[config.mk]
export PLATFORM = ihp-sg13g2
export DESIGN_NAME = mux_rr_stream
export DESIGN_NICKNAME = d
export VERILOG_FILES = /design/src/rtl/mux_rr_stream.sv
export SDC_FILE = /design/constraint.sdc
export NUM_CORES = 1
export LEC_CHECK = 0
export BUFFER_PORTS_ARGS = -buffer_cell sg13g2_buf_4
export CAP_MARGIN = 20
export CORE_MARGIN = 35
export CORE_UTILIZATION = 45
export DETAILED_ROUTE_END_ITERATION = 10
export MAX_ROUTING_LAYER = Metal4
export PLACE_DENSITY = 0.75
export SYNTH_ARGS = -nofsm -noshare
export SYNTH_HDL_FRONTEND = slang
export SYNTH_SLANG_ARGS = --single-unit
[constraint.sdc]
create_clock -name CLK -period 4.25 [get_ports CLK]
set_input_delay 0.425 -clock CLK [delete_from_list [all_inputs] [get_ports CLK]]
set_output_delay 0.425 -clock CLK [all_outputs]
set_load 0.01 [all_outputs]
[src/rtl/mux_rr_stream.sv]
// N-channel W-bit stream mux: fixed select or round-robin, registered output.
// Latency: 1 cycle from the input handshake to OUT_VALID with the data.
// Backpressure: IN_READY follows the output register's free/draining state, so there are no bubbles.
//
// Ports:
//   CLK, RST       clock, asynchronous active-high reset
//   IN_DATA        N*W packed channel data, channel i at [i*W +: W]
//   IN_VALID       per-channel valid
//   IN_READY       per-channel ready, at most one bit high (the granted channel)
//   MODE           0 = fixed select via S, 1 = round-robin
//   S              channel select for fixed mode; values >= N never grant
//   OUT, OUT_CH    registered data and the index of the channel that produced it
//   OUT_VALID      OUT holds a word not yet accepted
//   OUT_READY      consumer accepts OUT this cycle
module mux_rr_stream #(
  parameter int W  = 8,
  parameter int N  = 8,
  parameter int SW = 3
) (
  input  logic           CLK,
  input  logic           RST,
  input  logic [N*W-1:0] IN_DATA,
  input  logic [N-1:0]   IN_VALID,
  output logic [N-1:0]   IN_READY,
  input  logic           MODE,
  input  logic [SW-1:0]  S,
  output logic [W-1:0]   OUT,
  output logic           OUT_VALID,
  input  logic           OUT_READY,
  output logic [SW-1:0]  OUT_CH
);

  logic [W-1:0]  out_q,     out_d;
  logic          out_vld_q, out_vld_d;
  logic [SW-1:0] out_ch_q,  out_ch_d;
  logic [SW-1:0] ptr_q,     ptr_d;

  logic          load_en;
  logic          gnt_vld;
  logic [SW-1:0] gnt_idx;
  logic [W-1:0]  gnt_dat;
  logic          xfer;
  logic [N-1:0]  in_ready;

  // Register is free when empty, or when its current word leaves this cycle.
  assign load_en = !out_vld_q || OUT_READY;

  // Grant selection.
  // Round-robin: channels at or above PTR come first in scan order, then those
  // below it. Each loop runs high-to-low so the lowest index in a group wins,
  // and the second loop overrides the first so the >= PTR group has priority.
  always_comb begin
    gnt_vld = 1'b0;
    gnt_idx = '0;
    if (!MODE) begin
      for (int i = 0; i < N; i++) begin
        if (S == SW'(i) && IN_VALID[i]) begin
          gnt_vld = 1'b1;
          gnt_idx = SW'(i);
        end
      end
    end else begin
      for (int i = N - 1; i >= 0; i--) begin
        if (IN_VALID[i] && (SW'(i) < ptr_q)) begin
          gnt_vld = 1'b1;
          gnt_idx = SW'(i);
        end
      end
      for (int i = N - 1; i >= 0; i--) begin
        if (IN_VALID[i] && (SW'(i) >= ptr_q)) begin
          gnt_vld = 1'b1;
          gnt_idx = SW'(i);
        end
      end
    end
  end

  assign xfer = gnt_vld && load_en && !RST;

  // Data select and one-hot ready; data only feeds the register, never an output.
  always_comb begin
    gnt_dat  = '0;
    in_ready = '0;
    for (int i = 0; i < N; i++) begin
      if (gnt_idx == SW'(i)) begin
        gnt_dat     = IN_DATA[i*W +: W];
        in_ready[i] = xfer;
      end
    end
  end

  assign IN_READY = in_ready;

  // Next-state for the output register and round-robin pointer.
  always_comb begin
    out_d     = out_q;
    out_vld_d = out_vld_q;
    out_ch_d  = out_ch_q;
    ptr_d     = ptr_q;
    if (xfer) begin
      out_d     = gnt_dat;
      out_ch_d  = gnt_idx;
      out_vld_d = 1'b1;
      if (MODE) begin
        ptr_d = (gnt_idx == SW'(N - 1)) ? '0 : gnt_idx + SW'(1);
      end
    end else if (load_en) begin
      // Drained (or already empty) with nothing to replace it.
      out_vld_d = 1'b0;
    end
  end

  always_ff @(posedge CLK or posedge RST) begin
    if (RST) begin
      out_q     <= '0;
      out_vld_q <= 1'b0;
      out_ch_q  <= '0;
      ptr_q     <= '0;
    end else begin
      out_q     <= out_d;
      out_vld_q <= out_vld_d;
      out_ch_q  <= out_ch_d;
      ptr_q     <= ptr_d;
    end
  end

  assign OUT       = out_q;
  assign OUT_VALID = out_vld_q;
  assign OUT_CH    = out_ch_q;

endmodule

==> summary.md, run 1 <==
| Metric | Value |
|---|---|
| Synth warnings | `1` |
| Status | `completed` |
| LEAKAGE | `182.8 nW` |
| Initial Util | `46.94%` |
| Post-DP Area | `0.004730 sq mm` |
| Reg power frac | `32.0%` |
| GRT Overall Usage | `8.961%` |
| Post-synthesis instance total | `249` |
| CTS H-tree depth | `2` |
| Critical path endpoint category | `output port` |
| Largest net degree at the start of global routing | `9` |
| Placer Congestion | `0.6931` |
| Synth top area cells | `dfrbpq_1 (22%), mux4_1 (9.0%), nand2_1 (6.2%), a221oi_1 (6.0%), a22oi_1 (5.5%)` |
| Clk pwr share | `7.9%` |
| Antenna Violating Nets Remaining | `0` |
| Vias per inst | `6.419` |
| Die height | `156.6 microns` |
| Slew @ Worst Pin | `0.4791 ns` |
| CTS sink count | `15` |
| Switching share of power | `37.87%` |
| WL Metal2 | `6599 microns` |
| RSZ-0062 raised after global routing | `no` |
| Die Wd | `156.6 microns` |
| Comb power frac | `60.1%` |
| Longest Clk Path Bufs | `2` |
| Root buf cell | `buf_4` |
| Fin crit share | `56.75%` |
| Switching power total | `364.8 uW` |
| Yosys top cell by area | `dfrbpq_1` |
| F_max | `0.4146 GHz` |
| # rows | `22` |
| Grt ovf | `0` |
| Post-Route WL | `12230 microns` |
| Detailed placement HPWL | `10680 microns` |
| Metal3 routed WL | `5381 microns` |
| Port buffer count | `98` |
| Non-Filler Cell Area, Final | `0.004808 sq mm` |
| Maxcap violations | `0` |
| Drt initial violations | `138` |
| # IOs | `99` |
| Final Max Tran Viols | `0` |
| Seq/Total Area, Yosys | `21.79%` |
| CTS tree | `done` |
| CP max FO | `8` |
| Hold_ws | `0.2912 ns` |
| Slew headroom | `80.89%` |
| Clk_skew | `0.001641 ns` |
| Synthesized area | `0.003373 sq mm` |
| Yosys reg bits | `15` |
| Layout Nets | `438` |
| Power Density | `200.4 mW/mm^2` |
| DRC viols | `0` |
| Metal4 WL post-DR | `244 microns` |
| Die ar. | `0.02452 sq mm` |
| Clock Latency Late Sink | `0.18 ns` |
| Post-synth top flop | `dfrbpq_1` |
| Worst EP required | `3.83 ns` |
| Setup tns final | `0 ns` |
| Core Area | `0.007185 sq mm` |
| Setup CP Type | `flip-flop to output port` |
| Postcts setup bufs | `0` |
| Syn_nets | `328` |
| TritonCTS Buffers | `5` |
| Via count | `2298` |
| Tap Cells | `0` |
| DR WL/cell | `34.15 microns` |
| Crit path time final | `2.412 ns` |
| Area grow syn2layout | `42.55%` |
| Avg Inst Size Synth | `13.55 sq um` |
| Distinct cells, synth | `34` |
| Antenna Cells | `0` |
| CP Launch Type | `flip-flop` |
| Clock slew at reported path FFs | `0.03 ns` |
| Maximum vdd drop | `3.198 mV` |
| Hold Violations, Final | `0` |
| CP arrival | `1.99 ns` |
| Hold_buf cts | `0` |
| First-pass GRT wire length | `17420 microns` |
| CTS-repair resized insts | `0` |
| Post-synth top area share | `21.79%` |
| Internal power | `598.3 uW` |
| First-pass DRT Iterations | `4` |
| Antenna violations before repair | `0` |
| Vias in the first global route | `2381` |
| Share of cells above drive strength 1 | `30.73%` |
| Hold WC Path Type | `flip-flop to flip-flop` |
| Max-fanout violation count | `0` |
| Setup-failing EPs final | `0` |
cell usage after synthesis (2+ instances only):
| library cell | n |
|---|---|
| and2_1 | 9 |
| nand2b_1 | 8 |
| a21oi_1 | 10 |
| a22oi_1 | 17 |
| nor4_1 | 5 |
| or3_1 | 2 |
| nor3_1 | 5 |
| a21o_1 | 13 |
| nand2_1 | 29 |
| nor2_2 | 2 |
| nand3b_1 | 2 |
| o21ai_1 | 13 |
| nand4_1 | 8 |
| mux4_1 | 8 |
| dfrbpq_1 | 15 |
| buf_8 | 5 |
| a221oi_1 | 14 |
| buf_2 | 3 |
| or2_1 | 4 |
| buf_4 | 2 |
| and3_1 | 4 |
| xnor2_1 | 2 |
| nand3_1 | 11 |
| inv_1 | 15 |
| nand2_2 | 2 |
| mux2_1 | 10 |
| nor2_1 | 14 |
| nor2b_1 | 6 |
| buf_1 | 6 |
cell families (layout without fill, tap and decap cells):
kind of cell	count (synthesis)	in the layout	synth area share, %
AND/OR/NAND/NOR	115	115	31.04
buffers and inverters	31	140	8.877
AO/OA/AOI/OAI	68	68	23.01
XOR/XNOR	2	2	0.8608
multiplexers	18	18	14.42
flip-flops	15	15	21.79
metal layers:
layer	part of all wire, %	track usage, %	vias up
Metal1	-	-	1170
Metal2	54	16.11	1074
Metal3	44	10.39	54
Metal4	2.0	0	0
Metal5	0	-	-
registers in the layout (all words and copies together), names as in the netlist:
register,cells
OUT,8
OUT_CH,3
OUT_VALID,1
ptr_q,3
path summary, 6_finish.rpt:
check                           from     endpoint  slack (ns)  cells past startpoint
min                        OUT_CH[1]    OUT_CH[1]        0.29                      2
max reg2reg                 ptr_q[2]       OUT[1]        2.11                      9
min reg2reg                OUT_CH[1]    OUT_CH[1]        0.29                      2
max in group asynchronous        RST     ptr_q[0]        3.28                      4
min in group asynchronous        RST       OUT[0]        0.69                      3
max                         ptr_q[2]  IN_READY[4]        1.84                      9
cells in the final DEF, fill, tap and decap left out:
master    instances
buf_1            21
nor2b_2           1
a22oi_1          17
and4_1            1
inv_1            16
a221oi_1         14
nand3_1          11
or4_1             1
and3_1            4
nand2_2           2
a21o_1           13
mux4_1            8
nand4_1           8
nand3b_1          2
nand2_1          29
or3_1             2
buf_4           103
nor2_2            2
nor2b_1           6
nor2_1           14
a21oi_1          10
nor3_2            1
xnor2_1           2
nor4_1            5
and2_1            9
or2_1             4
o21ai_1          13
mux2_1           10
nor3_1            5
dfrbpq_1         15
nand2b_1          8
a21oi_2           1
cell type report:
class	count	area, sq um
Timing Repair Buffer	119	1575
Sequential cell	15	734.8
Clock buffer	5	72.58
Fill cell	397	2377
Clock inverter	1	5.443
Multi-Input combinational cell	203	2339
Inverter	15	81.65
power by group through the flow:
| stage | combinational [mW] | clock (mW) | sequential, mW |
|---|---|---|---|
| 4_1_cts | 0.577 | 0.0781 | 0.308 |
| 3_3_place_gp | 0.572 | 0 | 0.308 |
| 3_5_place_dp | 0.575 | 0 | 0.310 |
| 6_report | 0.579 | 0.0762 | 0.308 |
| 5_1_grt | 0.626 | 0.0823 | 0.313 |
| 2_1_floorplan | 0.393 | 0 | 0.308 |
per-stage QoR:
stage                     utilization [%]  setup WS [ns]  cells  total power [mW]
final                               66.92          1.838    358            0.9633
after global placement              65.83          1.926    352            0.8794
after global routing                66.92          1.679    358             1.021
after CTS                           66.92          1.855    358            0.9633
after floorplan                         -          2.388    249            0.7013
after detailed placement            65.83          1.914    352            0.8851
critical path: stages, from the launching register on:
cell and delay, ns:
dfrbpq_1 0.25, buf_1 0.19, or2_1 0.15, a22oi_1 0.14, a221oi_1 0.20, or3_1 0.27, buf_1 0.18, nand2b_1 0.16
nor3_1 0.13, buf_4 0.13
(Power assumes the default switching activity.)
==> inputs of run 2 (changes only) <==
clock period = 2.3 ns   (was 4.25 ns; I/O delays follow)
==> run 2 against run 1 <==
Net effect:
- wire length fell by 0.83%
- clock skew up 0.0028 ns
- worst hold slack lost 0.0058 ns
- sequential share of layout area fell by 0.052 points
- power up 85%
- largest power group unchanged
- via count is 1.4% higher
- non-clock buffer count increased by 2
- highest routed layer unchanged
==> summary.md, run 2 (same netlist as run 1, synthesis figures left out) <==
| Metric | Value |
|---|---|
| CTS H-tree depth | `2` |
| Largest net degree at the start of global routing | `9` |
| Postcts setup bufs | `0` |
| Area grow syn2layout | `43.03%` |
| Fin crit share | `89.98%` |
| Layout Nets | `440` |
| DR WL/cell | `33.68 microns` |
| DRC viols | `0` |
| Fill cells | `387` |
| Slew headroom | `84.92%` |
| Critical-path cell list | `buf_1 > nand3b_1 > nand3_1 > a221oi_1 > or3_1 > nand2b_1 > nor3_1 > buf_4` |
| First-pass GRT wire length | `17800 microns` |
| Grt ovf | `0` |
| Die Wd | `156.6 microns` |
| Vias in the first global route | `2455` |
| Setup-failing EPs final | `0` |
| TritonCTS Buffers | `5` |
| Critical path endpoint category | `output port` |
| Setup tns final | `0 ns` |
| Metal3 routed WL | `5642 microns` |
| LEAKAGE | `183.5 nW` |
| Clock slew at reported path FFs | `0.03 ns` |
| Clk_skew | `0.004443 ns` |
| Share of cells above drive strength 1 | `30.83%` |
| Antenna Violating Nets Remaining | `0` |
| Worst hold path cell count | `2` |
| Maxcap violations | `0` |
| WL Metal2 | `6079 microns` |
| Post-Route WL | `12120 microns` |
| Max-fanout violation count | `0` |
| Slew @ Worst Pin | `0.3780 ns` |
| CP max FO | `8` |
| Port buffer count | `98` |
| Crit-path slowest cell | `a221oi_1` |
| Hold WC Path Type | `flip-flop to flip-flop` |
| Critical path's top delay family | `simple AND/OR/NAND/NOR gates` |
| F_max | `0.4832 GHz` |
| Maximum vdd drop | `3.127 mV` |
| Clock Latency Late Sink | `0.18 ns` |
| Antenna violations before repair | `0` |
| Setup CP Type | `flip-flop to output port` |
| Buffers and inverters on the worst path | `2` |
| Final Max Tran Viols | `0` |
| Antenna Cells | `0` |
| Tap Cells | `0` |
| Hold_buf cts | `0` |
| Die ar. | `0.02452 sq mm` |
| Core Area | `0.007185 sq mm` |
| Initial Util | `46.94%` |
| Placer Congestion | `0.6970` |
| Via count | `2330` |
| Power Density | `369.6 mW/mm^2` |
| First-pass DRT Iterations | `4` |
| Detailed placement HPWL | `10640 microns` |
| CTS tree | `done` |
| Crit. path cell count | `8` |
| Die height | `156.6 microns` |
| Vias per inst | `6.472` |
| Worst EP required | `2.07 ns` |
| FF-to-FF path depth | `9` |
| Commonest cells after routing, fill and taps aside | `buf_4 (103), nand2_1 (29), buf_1 (22)` |
| CP Launch Type | `flip-flop` |
| Hold Violations, Final | `0` |
| CP arrival | `1.84 ns` |
| CTS-repair resized insts | `0` |
| # IOs | `99` |
| CTS sink count | `15` |
| # rows | `22` |
| CP max stage delay | `0.29 ns` |
| Max Used Layer | `Metal4` |
| Drt initial violations | `151` |
| Root buf cell | `buf_4` |
| Crit path time final | `2.070 ns` |
| Layout Utilization | `67.15%` |
| Max reg flops | `8` |
| Metal4 WL post-DR | `401 microns` |
| RSZ-0062 raised after global routing | `no` |
| Commonest non-fill, non-tap cell in the layout | `buf_4` |
| Longest Clk Path Bufs | `2` |
| Status | `completed` |
| GRT Overall Usage | `9.112%` |
[run 2: cell types whose count changed in the layout (fill, tap and decap cells not counted)]
cell / before / now
buf_2: 0 / 1
buf_1: 21 / 22
[run 2: power breakdown]
group	switching [mW]	internal, mW	total [mW]
combinational	0.549	0.521	1.07
clock	0.0599	0.0808	0.141
sequential	0.0625	0.509	0.572
[run 2: path summary, 6_finish.rpt]
path / start / to / slack, ns
setup / recovery: ptr_q[2] / IN_READY[4] / 0.23
hold / removal: OUT_CH[0] / OUT_CH[0] / 0.29
setup reg to reg: ptr_q[2] / OUT[6] / 0.29
hold reg to reg: OUT_CH[0] / OUT_CH[0] / 0.29
max in group asynchronous: RST / OUT_CH[0] / 1.51
min in group asynchronous: RST / ptr_q[1] / 0.49
[run 2: cell type report]
| type | count | area (sq um) | area share [%] |
|---|---|---|---|
| multi-input cells | 203 | 2339 | 48.48 |
| flip-flops and latches | 15 | 734.8 | 15.23 |
| repair buffers | 121 | 1591 | 32.98 |
| inverters | 15 | 81.65 | 1.692 |
| clock inverters | 1 | 5.443 | 0.1128 |
| clock buffers | 5 | 72.58 | 1.504 |
[run 2: tightest hold or removal path, delay by kind of cell, from the launching register on]
| family | cells | cell delay, ns |
|---|---|---|
| flip-flops | 1 | 0.18 |
| AND/OR/NAND/NOR | 1 | 0.04 |
| AO/OA/AOI/OAI | 1 | 0.04 |
[run 2: metrics by stage]
| stage | setup slack [ns] | power [mW] | instance area [sq um] | std cells | hold WS [ns] |
|---|---|---|---|---|---|
| 2_1_floorplan | 0.7878 | 1.296 | 3373 | 249 | 0.2874 |
| 6_report | 0.2304 | 1.783 | 4824 | 360 | 0.2855 |
| 3_3_place_gp | 0.4227 | 1.626 | 4746 | 354 | 0.2749 |
| 3_5_place_dp | 0.3190 | 1.640 | 4746 | 354 | 0.2819 |
| 4_1_cts | 0.2415 | 1.786 | 4824 | 360 | 0.2906 |
| 5_1_grt | 0.08367 | 1.900 | 4824 | 360 | 0.3013 |
[run 2: per-layer routing]
layer	vias to the layer above	GRT usage (%)
Metal5	-	-
Metal3	54	10.85
Metal2	1111	16.02
Metal4	0	0
Metal1	1165	-
